## src/rtl/line_fill_arbiter.sv

```systemverilog
// rtl/line_fill_arbiter.sv - two-port line-fill arbiter onto one downstream cacheline port
//
// Serialises whole-line transactions from two requesters onto a single
// downstream port, one transaction outstanding at a time.
//   port 0 : instruction linebuffer, read-only, response killable by flush
//   port 1 : data cache, read or write-back (write wins if both asserted)
// Arbitration is fixed-priority (PRIO_PORT) with a starvation guard: once
// PRIO_PORT has won MAX_STREAK back-to-back contested grants, the other port
// gets the next contested grant.
//
// Ports
//   clk, rst                 clock, synchronous active-high reset
//   flush                    kills delivery of an in-flight port-0 response
//   p0_addr/p0_read          port 0 request (level, held until p0_resp)
//   p0_rdata/p0_resp         port 0 returned line / completion pulse
//   p1_addr/p1_read/p1_write port 1 request (level, held until p1_resp)
//   p1_wdata                 port 1 write-back line
//   p1_rdata/p1_resp         port 1 returned line / completion pulse
//   dfp_addr/dfp_wdata       latched downstream address / write line
//   dfp_read/dfp_write       downstream command, held until dfp_resp
//   dfp_rdata/dfp_resp       downstream returned line / completion pulse

module line_fill_arbiter #(
    parameter int ADDR_W     = 32,
    parameter int LINE_W     = 256,
    parameter int PRIO_PORT  = 1,
    parameter int MAX_STREAK = 4
) (
    input  logic              clk,
    input  logic              rst,
    input  logic              flush,
    input  logic [ADDR_W-1:0] p0_addr,
    input  logic              p0_read,
    output logic [LINE_W-1:0] p0_rdata,
    output logic              p0_resp,
    input  logic [ADDR_W-1:0] p1_addr,
    input  logic              p1_read,
    input  logic              p1_write,
    input  logic [LINE_W-1:0] p1_wdata,
    output logic [LINE_W-1:0] p1_rdata,
    output logic              p1_resp,
    output logic [ADDR_W-1:0] dfp_addr,
    output logic              dfp_read,
    output logic              dfp_write,
    output logic [LINE_W-1:0] dfp_wdata,
    input  logic [LINE_W-1:0] dfp_rdata,
    input  logic              dfp_resp
);

    localparam int   SW   = $clog2(MAX_STREAK + 1);
    localparam logic PRIO = (PRIO_PORT != 0);
    localparam logic [SW-1:0] STREAK_MAX = SW'(MAX_STREAK);

    typedef enum logic [1:0] {IDLE, BUSY0, BUSY1} state_t;

    state_t            state;
    state_t            state_nx;
    logic [SW-1:0]     streak;
    logic              last_grant;
    logic              killed;
    logic [ADDR_W-1:0] addr_q;
    logic [LINE_W-1:0] wdata_q;
    logic              write_q;

    logic req0;
    logic req1;
    logic grant_v;
    logic grant_port;
    logic other_req;

    assign req0 = p0_read;
    assign req1 = p1_read | p1_write;

    // Winner selection; only meaningful in IDLE.
    always_comb begin
        grant_v    = 1'b0;
        grant_port = 1'b0;
        if (state == IDLE) begin
            if (req0 && req1) begin
                grant_v = 1'b1;
                // Starvation guard: hand the contested slot to the other port
                // once the priority port has used up its streak.
                if (streak == STREAK_MAX && last_grant == PRIO)
                    grant_port = ~PRIO;
                else
                    grant_port = PRIO;
            end else if (req0) begin
                grant_v    = 1'b1;
                grant_port = 1'b0;
            end else if (req1) begin
                grant_v    = 1'b1;
                grant_port = 1'b1;
            end
        end
    end

    assign other_req = grant_port ? req0 : req1;

    // State register.
    always_ff @(posedge clk) begin
        if (rst)
            state <= IDLE;
        else
            state <= state_nx;
    end

    // Next-state logic.
    always_comb begin
        state_nx = state;
        case (state)
            IDLE:    if (grant_v) state_nx = grant_port ? BUSY1 : BUSY0;
            BUSY0,
            BUSY1:   if (dfp_resp) state_nx = IDLE;
            default: state_nx = IDLE;
        endcase
    end

    // Grant bookkeeping and latched downstream command.
    always_ff @(posedge clk) begin
        if (rst) begin
            streak     <= '0;
            last_grant <= 1'b0;
            addr_q     <= '0;
            wdata_q    <= '0;
            write_q    <= 1'b0;
        end else if (grant_v) begin
            addr_q     <= grant_port ? p1_addr : p0_addr;
            write_q    <= grant_port & p1_write;
            if (grant_port && p1_write)
                wdata_q <= p1_wdata;
            last_grant <= grant_port;
            if (grant_port == last_grant && other_req)
                streak <= (streak == STREAK_MAX) ? streak : streak + 1'b1;
            else
                streak <= SW'(1);
        end
    end

    // Port-0 kill flag: the memory transaction cannot be aborted, so a flush
    // only suppresses the eventual p0_resp.
    always_ff @(posedge clk) begin
        if (rst) begin
            killed <= 1'b0;
        end else begin
            case (state)
                IDLE:    killed <= grant_v && !grant_port && flush;
                BUSY0:   killed <= dfp_resp ? 1'b0 : (killed | flush);
                default: killed <= 1'b0;
            endcase
        end
    end

    // Outputs.
    always_comb begin
        dfp_addr  = addr_q;
        dfp_wdata = wdata_q;
        dfp_read  = (state != IDLE) && !write_q;
        dfp_write = (state != IDLE) &&  write_q;
        p0_resp   = (state == BUSY0) && dfp_resp && !killed && !flush && !rst;
        p1_resp   = (state == BUSY1) && dfp_resp && !rst;
        p0_rdata  = p0_resp ? dfp_rdata : '0;
        p1_rdata  = p1_resp ? dfp_rdata : '0;
    end

endmodule

```

## config.mk

```make
export PLATFORM = asap7
export DESIGN_NAME = line_fill_arbiter
export DESIGN_NICKNAME = d
export VERILOG_FILES = /design/src/rtl/line_fill_arbiter.sv
export SDC_FILE = /design/constraint.sdc
export NUM_CORES = 1
export LEC_CHECK = 0
export ABC_AREA = 1
export BUFFER_PORTS_ARGS = -buffer_cell BUFx2_ASAP7_75t_R
export CAP_MARGIN = 15
export CORE_AREA = 1 1 46.7 46.9
export CORNER = BC
export DETAILED_ROUTE_END_ITERATION = 7
export DIE_AREA = 0 0 47.7 47.9
export PLACE_DENSITY = 0.39
export SLEW_MARGIN = 25
export SYNTH_ARGS = -nofsm -noshare
export SYNTH_HDL_FRONTEND = slang
export SYNTH_SLANG_ARGS = --single-unit
```

## constraint.sdc

```tcl
# times in ps, capacitances in fF
create_clock -name clk -period 375 [get_ports clk]
set_clock_uncertainty 10 [all_clocks]
set_input_delay 112.5 -clock clk [delete_from_list [all_inputs] [get_ports clk]]
set_output_delay 112.5 -clock clk [all_outputs]
set_load 10 [all_outputs]
```

==> results.json, run 1 <==
{
  "status": "complete, but fails checks",
  "violations": "negative setup slack",
  "ys_seq_area_share_pct": 34.7,
  "setup_ws_ps": -24.3,
  "slew_headroom_pct": 34.6,
  "viasPerCell": 6.26,
  "fillers": 8987,
  "insertedDiodeCount": 0,
  "holdPathEnd": "dfp_addr[4]$_SDFFE_PP0P_",
  "design_area_um2": 408,
  "cts_hold_buf": 0,
  "seq_area_um2": 86.3,
  "grt_overflow": 0,
  "port_buffers": 1386,
  "drc_errors": 0,
  "final_common_cell": "BUFx2",
  "timing.final.crit_share_pct": 106,
  "dieHeight_um": 47.9,
  "synth.avg_cell_area_um2": 0.113,
  "grt_pass1_wl_mm": 22.0,
  "multi_input_area_um2": 144,
  "p_leak_nw": 312,
  "grt_max_degree": 68,
  "ys_warn_count": 1,
  "maxCapViolCount": 0,
  "dr.pass1.iters": 5,
  "syn_nets": 2788,
  "place_area_um2": 359,
  "cts_made_buffers": 19,
  "cts_root_buf": "BUFx16f",
  "route.vias.total": 25100,
  "synth_comb_area_leader": "simple AND/OR/NAND/NOR gates",
  "ir_drop_mv": 4.70,
  "post-route-min-period_ps": 399,
  "setup.worst_path.class": "in -> out",
  "yosys.area_share.adder_pct": 0,
  "ys_types": 23,
  "tightest_slew_ps": 209,
  "fmax_mhz": 2500,
  "dieArea_mm2": 0.00228,
  "rsz0062_at_grt": "true",
  "powerDensity_mw_per_mm2": 10500,
  "final_hold_viol_count": 0,
  "wl_per_cell_um": 4.39,
  "place_congestion": 0.636,
  "wirelength_mm": 17.6,
  "grt_pass1_vias": 23300,
  "final_cell_mix": "BUFx2 (1116), NAND2x1 (548), AND2x2 (410)",
  "nNetsFinal": 4156,
  "synth_cells": 2205,
  "drv_slew": 0,
  "path_clk_slew_ps": 14,
  "synth_seq_cells": 296,
  "drtIter0Drc": 211,
  "crit_arrival_ps": 277,
  "netlist_area_um2": 248,
  "finalSetupViolCount": 494,
  "critPathRequiredTime_ps": 253,
  "core.rowCount": 169,
  "die_x_um": 47.7,
  "final_antenna_net_count": 0,
  "r2r-end": "dfp_wdata[224]$_SDFFE_PP0P_",
  "worstHoldPathCells": 2,
  "crit_fanout": 7,
  "cts.htree.levels": 1,
  "r2r-start": "state[0]$_SDFFE_PP0P_",
  "synthSimpleGateAreaFrac_pct": 38.4,
  "dpl.hpwl_mm": 15.4,
  "finalPower_mw": 4.28,
  "holdCritPathClass": "reg -> reg",
  "synthXorXnorAreaFrac_pct": 0,
  "cts_tree": "built",
  "core_region_area_mm2": 0.00208,
  "post_route_cells_drive_above_1_share_pct": 57.7,
  "reg2reg_slack_ps": 86,
  "crit_path_start_kind": "primary input",
  "initial_core_util_pct": 11.9,
  "ctsLongestPathBuffers": 3,
  "min-delay-start": "dfp_addr[4]$_SDFFE_PP0P_",
  "area_delta_synth_final_pct": 64.0,
  "worstSkewPairLatency_ps": 64,
  "cts_sinks": 296,
  "track_usage_pct": 8.80,
  "reg2reg_depth": 10,
  "crit_start": "dfp_resp",
  "synth_compound_area_share_pct": 16.7,
  "ios": 1387,
  "end_kind": "output port"
}
-- critical path: stages --
cell and delay (ps):
BUFx3 13, NAND2x2 15, NOR3x2 18, BUFx6f 20
BUFx12f 22, BUFx12f 15, AND2x2 14, BUFx2 24
-- registers in the layout, indices dropped and copies added (netlist names) --
register	cells
last_grant	1
dfp_addr	32
dfp_wdata	256
killed	1
streak	3
state	2
write_q	1
-- synth_stat cells --
master,number,share of area (%)
NOR2x1,8,0.28
NAND2x2,1,0.059
INVx1,300,5.3
BUFx2,138,4.0
OR4x1,1,0.041
NOR2x2,1,0.059
OAI21x1,2,0.094
AOI22x1,1,0.059
BUFx5,2,0.094
NOR3x1,2,0.13
NAND2x1,550,19
OA21x2,1,0.041
DFFHQNx1,296,35
BUFx3,14,0.49
NAND3x1,4,0.26
BUFx4f,1,0.047
INVx2,1,0.023
AND2x2,517,18
AOI21x1,324,15
AND3x1,1,0.035
BUFx4,4,0.16
AO21x1,35,1.2
OA211x2,1,0.047
-- logic make-up after synthesis --
logic type | Yosys count
simple gates | 1085
buf+inv | 460
compound gates | 364
flops | 296
-- layer usage --
layer	share of wire, %	wire [um]	global-route usage, %
M4	16	2740	6.57
M7	0	0	0
M3	44	7810	17.1
M6	0.045	8	0.0405
M2	29	5180	14.4
M5	10	1830	5.45
-- how the worst max path moves through the flow --
stage,end,slack (ps),cells past startpoint
4_1_cts,p0_rdata[137],-30,9
3_3_place_gp,p0_rdata[234],-52,10
2_1_floorplan,p1_rdata[100],-2,7
6_report,p1_rdata[198],-24,8
3_5_place_dp,p0_rdata[234],-52,10
5_1_grt,p0_rdata[39],-40,7
-- timing repair --
| action | CTS | global route |
|---|---|---|
| cloned | 21 | 2 |
| pin swaps | 25 | 14 |
| endpoints found under the hold margin | 0 | 0 |
| endpoints found under the setup margin | 514 | 512 |
| gates resized for setup | 615 | 217 |
| setup buffers | 20 | 4 |
-- where the power goes --
part | internal (mW) | switching, mW
sequential | 1.35 | 0.0362
clock | 0.742 | 0.504
combinational | 0.527 | 1.12
total | 2.62 | 1.66
-- cell type report --
| cell class | count | share of cell area [%] |
|---|---|---|
| well taps | 423 | 3.03 |
| repair buffers | 1506 | 34.8 |
| clock buffers | 25 | 2.23 |
| multi-input cells | 1449 | 35.2 |
| flip-flops and latches | 296 | 21.2 |
| inverters | 301 | 3.27 |
| clock inverters | 9 | 0.283 |
-- through the flow --
step	setup TNS [ps]	setup slack, ps	util (%)	hold WS (ps)	cells
after detailed placement	-19051	-52.2	17.3	35.2	3928
after floorplan	-944	-2.30	-	34.1	2205
after CTS	-9639	-29.9	19.1	34.2	4002
after global routing	-14439	-39.6	19.6	36.6	4009
after global placement	-18704	-51.7	17.3	35.5	3928
final	-7548	-24.3	19.6	35.7	4009
Note: power is estimated with default switching activity, not from simulation.
==> inputs of run 2 (changes only) <==
- CAP_MARGIN: 15 -> unset
- CORE_AREA: 1 1 46.7 46.9 -> 1 1 46 46.2
- DIE_AREA: 0 0 47.7 47.9 -> 0 0 47 47.2
==> run 2 against run 1 <==
- the flow still finishes with violations (negative setup slack)
- clock power about the same
- maximum frequency about the same
- core utilization increased by 0.74 points
- largest cell class is now buffers
==> results.json, run 2 (synthesized netlist as in run 1, its figures left out) <==
{
  "timing.final.crit_share_pct": 107,
  "crit_fanout": 30,
  "viasPerCell": 6.24,
  "r2r-start": "state[1]$_SDFFE_PP0P_",
  "crit_arrival_ps": 277,
  "min-delay-start": "dfp_addr[31]$_SDFFE_PP0P_",
  "tightest_slew_ps": 171,
  "insertedDiodeCount": 0,
  "crit_chain": "BUFx12f, INVx5, NAND2x2, NOR3x2, BUFx6f, BUFx6f, BUFx6f, AND2x2, BUFx3",
  "dpl.hpwl_mm": 15.0,
  "critPathRequiredTime_ps": 253,
  "slew_headroom_pct": 46.7,
  "grt_pass1_wl_mm": 21.6,
  "reg2reg_slack_ps": 103,
  "fin_tns_setup_ps": -6041,
  "final_hold_viol_count": 0,
  "cp_top_family": "buffers and inverters",
  "dr.pass1.iters": 5,
  "place_congestion": 0.637,
  "final_antenna_net_count": 0,
  "violations": "negative setup slack",
  "drtIter0Drc": 272,
  "core.rowCount": 167,
  "core_region_area_mm2": 0.00203,
  "critPathBufInv": 6,
  "initial_core_util_pct": 12.3,
  "worstSkewPairLatency_ps": 64,
  "cts_hold_buf": 0,
  "holdCritPathClass": "reg -> reg",
  "cts_tree": "built",
  "cts_root_buf": "BUFx16f",
  "setup_ws_ps": -24.6,
  "ctsLongestPathBuffers": 3,
  "drc_errors": 0,
  "die_x_um": 47,
  "port_buffers": 1386,
  "route.vias.total": 25000,
  "finalSetupViolCount": 498,
  "dp.cells": 3928,
  "setup.worst_path.class": "in -> out",
  "timing.hold.ws_ps": 35.7,
  "final_cell_mix": "BUFx2 (1074), NAND2x1 (547), AND2x2 (394)",
  "r2r-end": "dfp_wdata[208]$_SDFFE_PP0P_",
  "powerDensity_mw_per_mm2": 10400,
  "drv_slew": 0,
  "crit_path_start_kind": "primary input",
  "slowest_delay_ps": 23,
  "grt_overflow": 0,
  "crit_slowest_cell": "AND2x2",
  "dieHeight_um": 47.2,
  "ios": 1387,
  "wl_per_cell_um": 4.32,
  "fillers": 8858,
  "worstHoldPathCells": 2,
  "fmax_mhz": 2500,
  "cts_made_buffers": 19,
  "dieArea_mm2": 0.00222,
  "nNetsFinal": 4162,
  "path_common_cell": "BUFx6f",
  "wirelength_mm": 17.3,
  "cts_sinks": 296,
  "track_usage_pct": 8.83,
  "cts.htree.levels": 1,
  "end_kind": "output port",
  "maxCapViolCount": 0,
  "path_clk_slew_ps": 13,
  "reg2reg_depth": 9,
  "fin_cells": 4010,
  "grt_max_degree": 82,
  "rsz0062_at_grt": "true",
  "status": "complete, but fails checks",
  "grt_pass1_vias": 23100,
  "area_delta_synth_final_pct": 65.6,
  "post-route-min-period_ps": 400,
  "final_common_cell": "BUFx2",
  "post_route_cells_drive_above_1_share_pct": 57.8,
  "largest_reg_flops": 256,
  "ir_drop_mv": 4.73,
  "p_leak_nw": 317,
  "holdPathEnd": "dfp_addr[31]$_SDFFE_PP0P_"
}
-- run 2: cell types whose count changed in the layout (fill, tap and decap cells not counted), moves of 16 or more --
| cell | delta |
|---|---|
| AND2x2 | -16 |
| AND2x4 | +16 |
| BUFx12f | -16 |
| BUFx2 | -42 |
| BUFx3 | -29 |
| BUFx4f | +30 |
| BUFx6f | +64 |
-- run 2: stage by stage --
| step | utilization (%) | cell area [um2] | power [mW] | worst slack, ps |
|---|---|---|---|---|
| after global routing | 20.3 | 412 | 4.41 | -34.9 |
| after floorplan | - | 248 | 2.51 | -2.30 |
| after CTS | 19.2 | 389 | 4.27 | -26.8 |
| after global placement | 17.7 | 359 | 3.00 | -52.4 |
| final | 20.3 | 412 | 4.28 | -24.6 |
| after detailed placement | 17.7 | 359 | 3.00 | -54.8 |
-- run 2: worst max path at each step --
| stage | start | endpoint | slack [ps] | depth (start not counted) |
|---|---|---|---|---|
| floorplan | rst | p1_rdata[100] | -2 | 7 |
| global route | rst | p1_rdata[6] | -35 | 9 |
| CTS | rst | p1_rdata[137] | -27 | 8 |
| detailed placement | rst | p0_rdata[4] | -55 | 9 |
| global placement | rst | p0_rdata[0] | -52 | 9 |
| finish | rst | p1_rdata[116] | -25 | 9 |
-- run 2: per-layer routing --
| layer | vias to the layer above | track usage [%] | wire length, um |
|---|---|---|---|
| M7 | - | 0 | 24 |
| M5 | 20 | 5.39 | 1950 |
| M4 | 906 | 6.12 | 2390 |
| M1 | 9287 | - | - |
| M2 | 12800 | 15.3 | 5450 |
| M6 | 12 | 0.189 | 39 |
| M3 | 2040 | 16.8 | 7480 |
-- run 2: power breakdown --
| group | leakage [nW] | switching (mW) | internal [mW] |
|---|---|---|---|
| Combinational | 258 | 1.12 | 0.538 |
| Clock | 9.89 | 0.509 | 0.727 |
| Sequential | 48.3 | 0.0364 | 1.35 |
| Total | 317 | 1.67 | 2.61 |
-- run 2: layout make-up --
class / instances / area [um2] / area share (%)
inverter: 301 / 13.3 / 3.24
clock inverter: 8 / 1.34 / 0.326
clock buffer: 26 / 8.97 / 2.18
multi-input combinational: 1449 / 145 / 35.1
sequential: 296 / 86.3 / 21.0
timing repair buffer: 1512 / 145 / 35.2
tap: 418 / 12.2 / 2.96
-- run 2: repair_timing --
item,4_1_cts,5_1_grt
endpoints found under the setup margin,514,507
gates resized for setup,447,560
setup buffers,7,13
pin swaps,6,31
gates cloned,17,9
-- run 2: worst reg2reg max path, delay by kind of cell, from the launching register on --
family / cells / stage delay [ps]
AOI/OAI and AO/OA: 2 / 23
buffers and inverters: 3 / 96
DFF: 1 / 44
and+or+nand+nor: 4 / 87
==> inputs of run 3 (changes only) <==
- TNS_END_PERCENT: unset -> 20
==> run 3 against run 2 <==
- the run still ends with negative setup slack unresolved
- worst setup slack got worse by 0.26 ps
- critical path type unchanged
- power decreased by 0.17%
- largest power group unchanged
- maximum frequency about the same
- sequential power about the same
- clock-buffer cell count unchanged
- critical endpoint is now p0_rdata[142]
- highest routed layer unchanged
- flip-flop and latch count unchanged
==> results.json, run 3 (synthesized netlist as in run 1, its figures left out) <==
{
  "tightest_slew_ps": 171,
  "dpl_worst_slack_ps": -54.8,
  "dpl.hpwl_mm": 15.0,
  "grt_max_degree": 82,
  "place_congestion": 0.637,
  "slew_headroom_pct": 46.7,
  "viasPerCell": 6.23,
  "end_kind": "output port",
  "grt_pass1_vias": 23100,
  "track_usage_pct": 8.83,
  "final_hold_viol_count": 0,
  "initial_core_util_pct": 12.3,
  "status": "complete, but fails checks",
  "timing.final.crit_share_pct": 107,
  "crit_chain": "BUFx3, INVx2, NAND2x2, NOR3x2, BUFx6f, BUFx12f, AND2x2, BUFx3",
  "slowest_delay_ps": 26,
  "fmax_mhz": 2500,
  "wl_per_cell_um": 4.31,
  "p_leak_nw": 311,
  "wirelength_mm": 17.3,
  "maxCapViolCount": 0,
  "post_route_cells_drive_above_1_share_pct": 57.8,
  "cts_tree": "built",
  "port_buffers": 1386,
  "finalPower_mw": 4.27,
  "ctsLongestPathBuffers": 3,
  "grt_pass1_wl_mm": 21.6,
  "cp_top_family": "buffers and inverters",
  "rsz0062_at_grt": "true",
  "final_cell_mix": "BUFx2 (1124), NAND2x1 (547), AND2x2 (401)",
  "setup.worst_path.class": "in -> out",
  "crit_fanout": 42,
  "drtIter0Drc": 264,
  "violations": "negative setup slack",
  "cts_made_buffers": 19,
  "drc_errors": 0,
  "path_common_cell": "BUFx3",
  "insertedDiodeCount": 0,
  "post-route-min-period_ps": 400,
  "dieArea_mm2": 0.00222,
  "cts_sinks": 296,
  "area_delta_synth_final_pct": 64.4,
  "grt_overflow": 0,
  "route.vias.total": 25000,
  "die_x_um": 47,
  "dieHeight_um": 47.2,
  "dp.cells": 3928,
  "cts_hold_buf": 0,
  "finalSetupViolCount": 498,
  "crit_slowest_cell": "AND2x2",
  "worstSkewPairLatency_ps": 64,
  "ir_drop_mv": 4.73,
  "critPathRequiredTime_ps": 253,
  "cts.htree.levels": 1,
  "critPathBufInv": 5,
  "crit_path_start_kind": "primary input",
  "setup_ws_ps": -24.9,
  "ios": 1387,
  "final_antenna_net_count": 0,
  "nNetsFinal": 4161,
  "core.rowCount": 167,
  "crit_arrival_ps": 277,
  "drv_slew": 0,
  "core_region_area_mm2": 0.00203,
  "fin_cells": 4009,
  "dr.pass1.iters": 4,
  "largest_reg_flops": 256,
  "holdCritPathClass": "reg -> reg",
  "powerDensity_mw_per_mm2": 10500,
  "cts_root_buf": "BUFx16f",
  "path_clk_slew_ps": 13,
  "final_common_cell": "BUFx2"
}
run 3: cell types whose count changed in the layout (fill, tap and decap cells not counted), sizes merged:
cell,change
BUF,-1
run 3: cell type report:
class	count	area (um2)
multi-input combinational	1449	144
timing repair buffer	1511	142
clock buffer	26	8.97
inverter	301	13.3
clock inverter	8	1.34
tap	418	12.2
sequential	296	86.3
fill	8876	1620
run 3: routing by layer:
metal	routed length [um]	track usage, %	vias to the layer above
M4	2420	6.12	914
M6	39	0.189	14
M2	5400	15.3	12700
M7	26	0	-
M1	-	-	9285
M5	1950	5.39	20
M3	7440	16.8	2072
run 3: per-stage QoR:
stage	hold slack, ps	util (%)	TNS (ps)	area (um2)
floorplan	34.1	-	-944	248
finish	35.7	20.2	-6343	408
global placement	35.0	17.7	-18837	359
CTS	35.8	19.2	-8494	389
detailed placement	35.3	17.7	-19204	359
global route	36.9	20.2	-12249	408
run 3: path summary, 6_finish.rpt:
kind	from	to	slack [ps]	cells past startpoint
max	flush	p0_rdata[142]	-25	8
min	dfp_addr[31]$_SDFFE_PP0P_	dfp_addr[31]$_SDFFE_PP0P_	36	2
max reg2reg	state[1]$_SDFFE_PP0P_	dfp_wdata[208]$_SDFFE_PP0P_	105	9
min reg2reg	dfp_addr[31]$_SDFFE_PP0P_	dfp_addr[31]$_SDFFE_PP0P_	36	2
run 3: power breakdown:
| group | total [mW] | switching [mW] | internal, mW |
|---|---|---|---|
| combinational | 1.65 | 1.12 | 0.533 |
| sequential | 1.39 | 0.0364 | 1.35 |
| clock | 1.24 | 0.509 | 0.727 |
| total | 4.27 | 1.66 | 2.61 |
run 3: tightest hold or removal path: stages, from the launching register on:
cell and delay, ps:
DFFHQNx1 37, AO21x1 15, AOI21x1 6
run 3: what timing repair did:
item | in CTS | in global routing
resized for setup | 447 | 446
endpoints found under the setup margin | 514 | 507
pin swaps | 6 | 32
cloned | 17 | 8
setup buffers | 7 | 13
